**src/rtl/bcd_updown_counter_ndigit.sv**
```systemverilog
// bcd_updown_counter_ndigit
//   N-digit cascaded up/down counter. Each 4-bit digit counts decimal (0-9)
//   or hex (0-F). Provides count enable, synchronous parallel load, a
//   combinational terminal-count flag and a one-cycle wrap pulse.
//
//   Build option: define BCDCNT_SATURATE_EN to stop at the end of the range
//   instead of wrapping. The wrap port then pulses for every blocked count.
module bcd_updown_counter_ndigit #(
  parameter int DIGITS  = 4,
  parameter bit DEC_DEF = 1'b1
) (
  input  logic                  clk,
  input  logic                  reset,
  input  logic                  en,
  input  logic                  mode,
  input  logic                  dec,
  input  logic                  load,
  input  logic [4*DIGITS-1:0]   d,
  output logic [4*DIGITS-1:0]   q,
  output logic                  tc,
  output logic                  wrap,
  output logic                  load_err
);

  localparam int W = 4 * DIGITS;

  // DEC_DEF only records how integrators tie off dec; it is echoed here so a
  // bad DIGITS setting reports the full configuration.
  if ((DIGITS < 1) || (DIGITS > 8)) begin : g_bad_digits
    $error("bcd_updown_counter_ndigit: DIGITS=%0d out of range 1..8 (DEC_DEF=%0d)",
           DIGITS, DEC_DEF);
  end

  logic [W-1:0] q_cnt;
  logic [W-1:0] q_load;
  logic [W-1:0] q_rst;
  logic         load_bad;
  logic         terminal;

  function automatic logic [3:0] dig_max(input logic dec_i);
    return dec_i ? 4'd9 : 4'd15;
  endfunction

  // A stale digit above 9 in decimal mode counts as 9, so it sits "at max".
  function automatic logic dig_at_end(input logic [3:0] dig, input logic down,
                                      input logic dec_i);
    return down ? (dig == 4'd0) : (dig >= dig_max(dec_i));
  endfunction

  // One modular step of a single digit; stale decimal digits behave as 9.
  function automatic logic [3:0] dig_step(input logic [3:0] dig, input logic down,
                                          input logic dec_i);
    logic [3:0] mx;
    mx = dig_max(dec_i);
    if (!down) return (dig >= mx) ? 4'd0 : dig + 4'd1;
    if (dig == 4'd0) return mx;
    if (dig > mx) return 4'd8;
    return dig - 4'd1;
  endfunction

  // Ripple carry/borrow chain: a digit steps only when every lower digit is at its end.
  always_comb begin
    logic run;
    run   = 1'b1;
    q_cnt = q;
    for (int k = 0; k < DIGITS; k++) begin
      if (run) q_cnt[4*k +: 4] = dig_step(q[4*k +: 4], mode, dec);
      run = run & dig_at_end(q[4*k +: 4], mode, dec);
    end
    terminal = run;
  end

  // Load sanitising: illegal decimal digits are written as 0 and flagged.
  always_comb begin
    q_load   = d;
    load_bad = 1'b0;
    for (int k = 0; k < DIGITS; k++) begin
      if (dec && (d[4*k +: 4] > 4'd9)) begin
        q_load[4*k +: 4] = 4'd0;
        load_bad         = 1'b1;
      end
    end
  end

  // Reset value follows direction: all zero for up, all max for down.
  always_comb begin
    q_rst = '0;
    for (int k = 0; k < DIGITS; k++) begin
      q_rst[4*k +: 4] = mode ? dig_max(dec) : 4'd0;
    end
  end

  assign tc = en & terminal;

  // Counter state with priority reset > load > count > hold.
  always_ff @(posedge clk) begin
    if (reset) begin
      q        <= q_rst;
      wrap     <= 1'b0;
      load_err <= 1'b0;
    end else if (load) begin
      q        <= q_load;
      wrap     <= 1'b0;
      load_err <= load_bad;
    end else if (en) begin
      load_err <= 1'b0;
`ifdef BCDCNT_SATURATE_EN
      if (terminal) begin
        wrap <= 1'b1;
      end else begin
        q    <= q_cnt;
        wrap <= 1'b0;
      end
`else
      q    <= q_cnt;
      wrap <= terminal;
`endif
    end else begin
      wrap     <= 1'b0;
      load_err <= 1'b0;
    end
  end

endmodule

```
**config.mk**
```make
export PLATFORM = asap7
export DESIGN_NAME = bcd_updown_counter_ndigit
export DESIGN_NICKNAME = d
export VERILOG_FILES = /design/src/rtl/bcd_updown_counter_ndigit.sv
export SDC_FILE = /design/constraint.sdc
export NUM_CORES = 1
export LEC_CHECK = 0
export BUFFER_PORTS_ARGS = -buffer_cell BUFx3_ASAP7_75t_R
export CAP_MARGIN = 10
export CELL_PAD_IN_SITES_DETAIL_PLACEMENT = 1
export CELL_PAD_IN_SITES_GLOBAL_PLACEMENT = 2
export CORE_AREA = 0.8 0.8 10.8 11
export CORNER = TC
export DETAILED_ROUTE_END_ITERATION = 16
export DIE_AREA = 0 0 11.6 11.8
export PLACE_DENSITY = 0.78
export RECOVER_POWER = 100
export SETUP_SLACK_MARGIN = 2.0
export SLEW_MARGIN = 20
export SYNTH_ARGS = -nofsm -noshare
export SYNTH_HDL_FRONTEND = slang
export SYNTH_SLANG_ARGS = --single-unit
export TNS_END_PERCENT = 50
```
**constraint.sdc**
```tcl
# times in ps, capacitances in fF
create_clock -name clk -period 270 [get_ports clk]
set_input_delay 13.5 -clock clk [delete_from_list [all_inputs] [get_ports clk]]
set_output_delay 13.5 -clock clk [all_outputs]
set_load 10 [all_outputs]
```
==> results of run 1 <==
## where the power goes
group          internal [mW]  leakage, nW  switching (mW)  total, mW
Combinational          0.108         26.5           0.120      0.228
Sequential            0.0921         4.12          0.0150      0.107
Clock                 0.0182        0.341          0.0271     0.0453
## what timing repair did
item                                    CTS  global route
pin swaps                                 5             9
hold buffers                              4             0
resized for setup                         4             4
endpoints found under the setup margin   10            13
endpoints found under the hold margin     4             0
setup buffers                             8             0
## per-layer routing
layer  up-vias  GRT usage, %  wire [um]
M7           -             0          0
M6           0             0          0
M5           0         1.282         13
M4          14         1.687         60
M3         138         14.02        355
M2        1441         17.08        343
M1        1051             -          -
## per-stage QoR
stage	power, mW	util [%]	cells	TNS [ps]	hold slack (ps)
CTS	0.3856	36.61	400	-78.85	1.514
global route	0.3944	36.54	400	-141.5	1.753
detailed placement	0.3369	35.15	384	-26.72	43.22
global placement	0.3357	35.15	384	-2.261	43.14
floorplan	0.2871	-	265	-145.7	23.31
finish	0.3809	36.54	400	-88.88	1.039
## cells in the final DEF, fill, tap and decap left out, types with 11 or more instances in the layout
cell,instances
AND3x1,13
NOR2x1,13
AO21x1,32
OA21x2,24
NAND2x1,13
DFFHQNx1,18
BUFx2,25
OR2x2,11
OR3x1,16
INVx1,26
BUFx3,58
## critical path, cell delays in order (launching register included)
cell,delay (ps)
DFFHQNx1,76
NAND2x2,14
OR3x1,32
OR3x1,36
AOI221x1,25
OA21x2,29
BUFx6f,23
## cell families (layout without fill, tap and decap cells)
kind of cell	Yosys count	count (layout)	synth area share, %
AOI/OAI and AO/OA	104	104	40.47
xor gates and xnor gates	7	7	3.881
buffers and inverters	55	116	12.45
and+or+nand+nor	81	81	25.05
DFF	18	18	18.15
## flip-flops by register name (all words and copies together) (netlist names)
signal and flops:
load_err 1, q 16, wrap 1
## how the worst max path moves through the flow
stage	to	slack [ps]	cells after the start
global route	tc	-38	6
CTS	tc	-27	6
global placement	tc	-2	6
detailed placement	tc	-8	6
finish	tc	-27	6
floorplan	wrap	-39	6
## synth_stat cells (3+ instances only)
cell	instances	area [um^2]
INVx1	26	1.137
BUFx4f	3	0.3499
DFFHQNx1	18	5.249
OA31x2	3	0.6561
AOI22x1	3	0.4374
BUFx2	17	1.239
AND3x1	14	1.225
AND2x2	7	0.6124
AO32x1	4	0.4666
OR3x1	16	1.400
NOR2x1	15	1.312
OA21x2	24	2.449
AO221x1	6	0.8748
AOI21x1	8	0.9331
AO21x1	32	2.799
OR2x2	11	0.9623
NAND2x1	13	1.137
OA211x2	10	1.166
OAI21x1	6	0.6998
XNOR2x2	6	0.9623
## area by class of cell
type / count / area share, %
Clock buffer: 4 / 0.9196
Multi-Input combinational cell: 192 / 55.70
Timing Repair Buffer: 83 / 19.43
Tap cell: 74 / 5.918
Sequential cell: 18 / 14.39
Inverter: 29 / 3.639
==> reports/summary.txt, run 1 <==
Place WS - -7.770 ps
Final setup violation count - 5
Drc violations - 0
Sink Count - 18
Area grow syn2layout - 26.06%
Type of the worst setup path - flip-flop to primary output
Clock skew - 3.473 ps
Number of diodes - 0
Root Buffer Master - BUFx2
RR Endpoint - q[10]
Max-capacitance violation count - 0
Min setup slack post-route - -27.36 ps
Worst EP arrival - 284 ps
Worst reg2reg path startpoint - q[0]
Net Count, Synth - 287
Status - finished with violations
Hold crit path type - input port to flip-flop
Post-Syn Area - 28.93 um^2
Reg area - 5.249 um^2
CP Launch Point - q[0]
Slew HR - 71.38%
Die X - 11.60 um
Yosys warning total - 1
Avg Vias per Cell - 6.610
Final Max Slew Viols - 0
Fin. Hold Viols - 0
ANT nets after route - 0
DR vias - 2,644
Asr flop ratio synth - 0%
Hold Path Origin - d[3]
Starting Density - 28.98%
Post-synthesis sequential area ratio - 18.15%
F_max - 3363 MHz
TritonRoute pass-1 iters - 2
First-iteration detailed-routing DRC count - 111
CTS tree - done
Total power per unit cell area - 10,450 nW/um^2
R2r setup slk - -17 ps
Worst VDD drop - 2705 uV
GR Util All Layers - 7.031%
Area of the multi-input gates - 20.31 um^2
Die ar. - 136.9 um^2
Tcrit/Tclk final - 110.1%
Main synth FF type - DFFHQNx1
DIE HEIGHT - 11.80 um
Post-route cell area - 36.46 um^2
Share of post-route cells with drive strength above 1 - 49.69%
Drt total wl - 773 um
DR WL/cell - 1.933 um
Layout fillers - 672
Setup crit end kind - primary output
Final min period - 297.4 ps
Worst R2R Path Depth - 8
Worst hold endpoint - q[2]
CTS buffer count - 3
Post-synthesis cell type count - 38
Placed cell area - 35.08 um^2
First-pass GRT wire length - 1.238 mm
Failing checks - setup timing
Hold Path Stages - 4
Dpl hpwl - 603.7 um
RD Place Congestion - 0.5584
Number of cells produced by synthesis - 265
Rows - 37
CTS clk-pin slew, worst paths - 34 ps
Worst Max-Slew Pin Slew - 91.58 ps
CTS Buffer Depth - 2
H-tree levels - 1
Grt ovf - 0
Data required time at the worst endpoint - 257 ps
Top Ports - 41
Mean post-synth cell area - 0.1092 um^2
Static leakage - 30.94 nW
Largest net degree at the start of global routing - 32
CP max FO - 4
Port Buf Inserts - 40
Total Nets Final - 349
Clock latency on the worst-skew pair - 47 ps
Vias in the first global route - 2,551
Startpoint types - flip-flop
Synthesized flop and latch total - 18
RSZ-0062 raised after global routing - true
Core Area - 99.80 um^2
Power figures use the tool's default switching activity.
==> run 2: changes to the inputs <==
- GPL_TIMING_DRIVEN: not set -> 0
==> run 2 against run 1 <==
Against the previous run:
- the run still ends with setup timing unresolved
- clock power increased by 4%
- via count increased by 0.49%
- first-iteration DRC count decreased by 47%
- die area unchanged
- register-to-register slack improved by 13 ps
- combinational power increased by 6%
- routed wire length increased by 2.3%
- worst setup slack got worse by 3.8 ps
- sequential cell count unchanged
- critical endpoint unchanged
==> reports/summary.txt, run 2 (synthesis gave the netlist of run 1 again) <==
RSZ-0062 raised after global routing - true
Slew HR - 81.65% (+10 points)
H-tree levels - 1 (unchanged)
Final setup violation count - 6 (+1)
Area grow syn2layout - 27.32%
F_max - 3320 MHz (-1.3%)
Most common cell after layout, fill and taps aside - BUFx3
Clock skew - 4.142 ps (+0.6693 ps)
Worst VDD drop - 2532 uV (-6.4%)
RD Place Congestion - 0.5557 (-0.48%)
Sequential share of power - 25.4% (-2.7 points)
ANT nets after route - 0 (unchanged)
Sink Count - 18 (unchanged)
Routed wl M4 - 51 um (-15%)
Status - finished with violations
Vias in the first global route - 2,602 (+2.0%)
Grt ovf - 0 (unchanged)
Root Buffer Master - BUFx2
M3 routed WL - 361 um (+1.7%)
Sw power - 165.3 uW (+1.7%)
DR vias - 2,657 (+0.49%)
Final min period - 301.2 ps (+3.818 ps)
Type of the worst setup path - flip-flop to primary output
First-iteration detailed-routing DRC count - 59 (-47%)
Wl on M2 - 364 um (+6.1%)
Avg Vias per Cell - 6.659 (+0.74%)
Static leakage - 31.49 nW (+1.8%)
Post-route cell area - 36.83 um^2 (+1.0%)
Core Area - 99.80 um^2 (unchanged)
Largest net degree at the start of global routing - 11 (-66%)
CTS tree - done
Drc violations - 0 (unchanged)
Drt total wl - 791 um (+2.3%)
R2r setup slk - -5 ps (+13 ps)
Rows - 37 (unchanged)
Combinational share of power - 62.4% (+2.4 points)
Total power per unit cell area - 10,480 nW/um^2 (+0.34%)
CTS clk-pin slew, worst paths - 36 ps (+2 ps)
Final Max Slew Viols - 0 (unchanged)
Top Layer Used - M5
Die ar. - 136.9 um^2 (unchanged)
Biggest register - q
DR WL/cell - 1.982 um (+2.6%)
GR Util All Layers - 7.134% (+0.10 points)
Die X - 11.60 um (unchanged)
Placed cell area - 34.51 um^2 (-1.6%)
P_int - 220.8 uW (+1.1%)
RR Endpoint - q[6]
Share of post-route cells with drive strength above 1 - 50.46% (+0.77 points)
Overall power - 386.1 uW (+1.3%)
First-pass GRT wire length - 1.251 mm (+1.1%)
Sw frac - 42.80% (+0.15 points)
Tcrit/Tclk final - 111.5% (+1.4 points)
Startpoint types - flip-flop
Clk pwr share - 12.2% (+0.3 points)
Max-capacitance violation count - 0 (unchanged)
Worst Setup EP - tc
Crit-path cells - BUFx6f, NAND2x2, OR3x1, OR3x1, AOI221x1, OA21x2, BUFx6f
Largest regs - q x16, load_err x1, wrap x1
Worst reg2reg path startpoint - q[1]
CTS buffer count - 3 (unchanged)
Worst EP arrival - 288 ps (+4 ps)
Number of diodes - 0 (unchanged)
Slowest cell on crit path - DFFHQNx1
Fin. Hold Viols - 0 (unchanged)
CTS Buffer Depth - 2 (unchanged)
Max FFs per register - 16 (unchanged)
Dpl hpwl - 596.5 um (-1.2%)
Clock latency on the worst-skew pair - 48 ps (about the same)
Failing checks - setup timing
Worst R2R Path Depth - 9 (+1)
Area of the multi-input gates - 20.38 um^2 (+0.36%)
Hold Path Stages - 3 (-1)
CP Launch Point - q[1]
Total Nets Final - 348 (-0.29%)
Hold crit path type - input port to flip-flop
Port Buf Inserts - 39 (-2.5%)
TritonRoute pass-1 iters - 3 (+1)
Worst Max-Slew Pin Slew - 58.73 ps (-32.85 ps)
Setup crit end kind - primary output
DIE HEIGHT - 11.80 um (unchanged)
Top Ports - 41 (unchanged)
CP max FO - 4 (unchanged)
Most frequent cells in the layout - BUFx3 (41), BUFx2 (31), AO21x1 (31)
Min setup slack post-route - -31.18 ps (-3.818 ps)
Layout fillers - 692 (+3.0%)
Reg area - 5.263 um^2 (+0.28%)
Slowest stage delay, CP - 61 ps (-15 ps)
Data required time at the worst endpoint - 257 ps (about the same)
Starting Density - 28.98% (unchanged)
[run 2: cell count changes in the layout (fill, tap and decap cells not counted), moves of 2 or more]
cell / change
BUFx3: -17
BUFx2: +6
BUFx6f: +6
NAND2x1: -3
NAND2x2: +3
BUFx4f: +2
[run 2: worst min path at each step]
stage / from / to
floorplan: d[2] / q[2]
global placement: d[2] / q[2]
detailed placement: d[2] / q[2]
CTS: d[0] / q[0]
global route: d[0] / q[0]
finish: d[0] / q[0]
[run 2: worst max-delay path, delay by kind of cell (launching register included)]
family          cells  cell delay (ps)
flops               1               61
compound gates      2               53
simple gates        3               78
buf+inv             2               46
[run 2: through the flow]
| stage | setup WS (ps) | setup TNS (ps) | utilization [%] | hold slack [ps] | std cells |
|---|---|---|---|---|---|
| 2_1_floorplan | -39.39 | -145.7 | - | 23.31 | 265 |
| 3_3_place_gp | -27.96 | -155.1 | 34.58 | 41.73 | 378 |
| 3_5_place_dp | -24.86 | -129.0 | 34.58 | 42.23 | 378 |
| 4_1_cts | -31.82 | -40.27 | 36.82 | 1.354 | 399 |
| 5_1_grt | -41.09 | -127.8 | 36.90 | 0.1841 | 399 |
| 6_report | -31.18 | -42.76 | 36.90 | 1.184 | 399 |
[run 2: final cells by class]
type / count / share of cell area [%]
multi-input cells: 192 / 55.34
flip-flops and latches: 18 / 14.29
repair buffers: 56 / 12.83
plain buffers: 26 / 7.165
well taps: 74 / 5.859
inverters: 29 / 3.603
clock buffers: 4 / 0.9105
[run 2: routing by layer]
metal,GRT usage (%),up-vias
M7,0,-
M6,0,0
M5,1.343,0
M4,0.9599,15
M3,14.27,125
M2,17.92,1468
M1,-,1049
[run 2: repair_timing]
| action | CTS | global route |
|---|---|---|
| setup endpoints to repair | 14 | 14 |
| setup buffers | 11 | 0 |
| gates resized for setup | 14 | 6 |
| pin swaps | 6 | 3 |
| endpoints found under the hold margin | 4 | 0 |
| hold buffers | 6 | 0 |
[run 2: power groups by stage]
stage	clock, mW	sequential [mW]	combinational [mW]
6_report	0.0471	0.0981	0.241
2_1_floorplan	0	0.100	0.187
3_5_place_dp	0	0.101	0.227
3_3_place_gp	0	0.101	0.226
4_1_cts	0.0476	0.0981	0.241
5_1_grt	0.0498	0.0988	0.251
==> run 3: changes to the inputs <==
--- a/config.mk
+++ b/config.mk
@@ -15,2 +15,3 @@
 export DIE_AREA = 0 0 11.6 11.8
+export GPL_ROUTABILITY_DRIVEN = 0
 export GPL_TIMING_DRIVEN = 0
==> constraint.sdc (replaced) <==
# times in ps, capacitances in fF
create_clock -name clk -period 270 [get_ports clk]
set_input_delay 27 -clock clk [delete_from_list [all_inputs] [get_ports clk]]
set_output_delay 27 -clock clk [all_outputs]
set_load 10 [all_outputs]
==> run 3 against run 2 <==
Against the previous run:
- the flow still finishes with violations (setup timing)
- sequential cell count is the same
- global-route usage grew 0.054 points
- hold slack gained 2.1 ps
- register-to-register slack lost 2 ps
- total power grew 0.91%
- design area grew 1.0%
- via count shrank 1.2%
- fmax shrank 3.9%
- die area is the same
- routed wire length grew 1.3%
- non-clock buffer count grew 4
- sequential power is essentially flat
- critical path type unchanged
- critical endpoint unchanged
- largest power group unchanged
==> reports/summary.txt, run 3 (synthesis gave the netlist of run 1 again) <==
Vias in the first global route - 2,590 (-0.46%)
Final min period - 313.4 ps (+12.22 ps)
Area of the multi-input gates - 20.25 um^2 (-0.64%)
Setup_tns - -59.81 ps (-17.05 ps)
Clock skew - 3.155 ps (-0.9866 ps)
Layout fillers - 681 (-1.6%)
Root Buffer Master - BUFx2
Worst reg2reg path startpoint - q[0]
Family with the most delay on the worst path - simple AND/OR/NAND/NOR gates
Clock latency on the worst-skew pair - 48 ps (about the same)
Data required time at the worst endpoint - 243 ps (-14 ps)
Top Ports - 41 (unchanged)
Static leakage - 32.28 nW (+2.5%)
Largest regs - q x16, load_err x1, wrap x1
First-iteration detailed-routing DRC count - 100 (+69%)
Die ar. - 136.9 um^2 (unchanged)
Drt total wl - 801 um (+1.3%)
GR Util All Layers - 7.188% (+0.054 points)
Slew HR - 81.88% (+0.23 points)
R2r setup slk - -7 ps (-2 ps)
CP max FO - 4 (unchanged)
Largest net degree at the start of global routing - 11 (unchanged)
Setup crit end kind - primary output
Number of diodes - 0 (unchanged)
Worst VDD drop - 3105 uV (+23%)
Share of post-route cells with drive strength above 1 - 50.15% (-0.31 points)
Startpoint types - flip-flop
Worst EP arrival - 286 ps (about the same)
Total power per unit cell area - 10,470 nW/um^2 (-0.12%)
Max FFs per register - 16 (unchanged)
Worst hold endpoint - q[0]
Worst Max-Slew Pin Slew - 57.98 ps (-0.7464 ps)
F_max - 3191 MHz (-3.9%)
Type of the worst setup path - flip-flop to primary output
DR vias - 2,626 (-1.2%)
Inst Count DP - 378 (unchanged)
Avg Vias per Cell - 6.516 (-2.1%)
CTS buffer count - 3 (unchanged)
Hold Path Stages - 2 (-1)
Sink Count - 18 (unchanged)
Most common cell after layout, fill and taps aside - BUFx3
Fin. Hold Viols - 0 (unchanged)
Final setup violation count - 6 (unchanged)
Most frequent cells in the layout - BUFx3 (46), AO21x1 (32), BUFx2 (28)
Fin cells - 403 (+1.0%)
CTS tree - done
Slowest stage delay, CP - 61 ps (about the same)
WP buf/inv - 2 (unchanged)
Failing checks - setup timing
ANT nets after route - 0 (unchanged)
CTS clk-pin slew, worst paths - 35 ps (about the same)
DIE HEIGHT - 11.80 um (unchanged)
Status - finished with violations
H-tree levels - 1 (unchanged)
Hold crit path type - input port to flip-flop
Starting Density - 28.98% (unchanged)
Port Buf Inserts - 39 (unchanged)
Grt ovf - 0 (unchanged)
Total Nets Final - 352 (+1.1%)
Reg area - 5.263 um^2 (unchanged)
Slowest cell on crit path - DFFHQNx1
Rows - 37 (unchanged)
Dpl hpwl - 590.9 um (-0.94%)
First-pass GRT wire length - 1.256 mm (+0.40%)
Max-capacitance violation count - 0 (unchanged)
Worst R2R Path Depth - 10 (+1)
Hold Path Origin - en
Die X - 11.60 um (unchanged)
Final Max Slew Viols - 0 (unchanged)
Crit-path cells - BUFx6f, NAND2x2, OR3x1, OR3x1, AOI221x1, OA21x2, BUFx6f
Core Area - 99.80 um^2 (unchanged)
Min setup slack post-route - -43.41 ps (-12.22 ps)
RSZ-0062 raised after global routing - true
Tcrit/Tclk final - 116.1% (+4.5 points)
Biggest register - q
TritonRoute pass-1 iters - 4 (+1)
DR WL/cell - 1.988 um (+0.26%)
Area grow syn2layout - 28.63%
CTS Buffer Depth - 2 (unchanged)
RR Endpoint - q[6]
Drc violations - 0 (unchanged)
-- run 3: cell types whose count changed in the layout (fill, tap and decap cells not counted) --
cell,previous run,this run
BUFx3,41,46
BUFx2,31,28
BUFx6f,8,10
NAND2x1,10,12
NAND2x2,4,2
AO21x1,31,32
AO21x2,2,1
-- run 3: worst max path at each step --
stage,start,to,slack (ps),depth (start not counted)
2_1_floorplan,q[2],wrap,-39,6
3_3_place_gp,q[2],tc,-40,6
3_5_place_dp,q[2],tc,-39,6
4_1_cts,q[0],tc,-47,7
5_1_grt,q[0],tc,-52,7
6_report,q[0],tc,-43,7
-- run 3: cell type report --
type / instances / area share [%]
repair buffers: 60 / 13.87
multi-input cells: 192 / 54.43
clock buffers: 4 / 0.9013
plain buffers: 26 / 7.288
well taps: 74 / 5.799
flip-flops and latches: 18 / 14.15
inverters: 29 / 3.566
-- run 3: per-stage QoR --
step,worst slack [ps],instance area (um^2),util (%),power [mW],hold slack (ps)
final,-43.41,37.21,37.28,0.3896,3.238
after global placement,-40.16,34.51,34.58,0.3272,55.12
after floorplan,-39.39,28.94,-,0.2871,36.81
after detailed placement,-38.71,34.51,34.58,0.3279,55.54
after CTS,-46.97,36.95,37.02,0.3907,0.2638
after global routing,-52.29,37.21,37.28,0.4046,0.4954
-- run 3: worst reg2reg max path, stage by stage (launching register included) --
cell      delay, ps
DFFHQNx1         61
BUFx6f           22
NAND2x2          10
BUFx3            19
AND2x4           19
OAI21x1          18
BUFx3            24
AND3x1           29
BUFx6f           23
BUFx6f           19
OA31x2           24
-- run 3: power by group --
group / internal [mW] / switching, mW
sequential: 0.0921 / 0.00626
clock: 0.0182 / 0.0284
combinational: 0.114 / 0.130
total: 0.224 / 0.165
-- run 3: repair_timing --
item	CTS	global route
cloned	0	0
hold buffers	2	1
pin swaps	9	10
setup endpoints to repair	14	13
setup buffers	17	3
gates resized for setup	15	4
hold endpoints to repair	2	1
-- run 3: routing by layer --
metal	GRT usage, %	wire length (um)
M3	14.45	370
M2	17.26	345
M7	0	0
M6	0	0
M5	1.953	23
M4	1.193	62
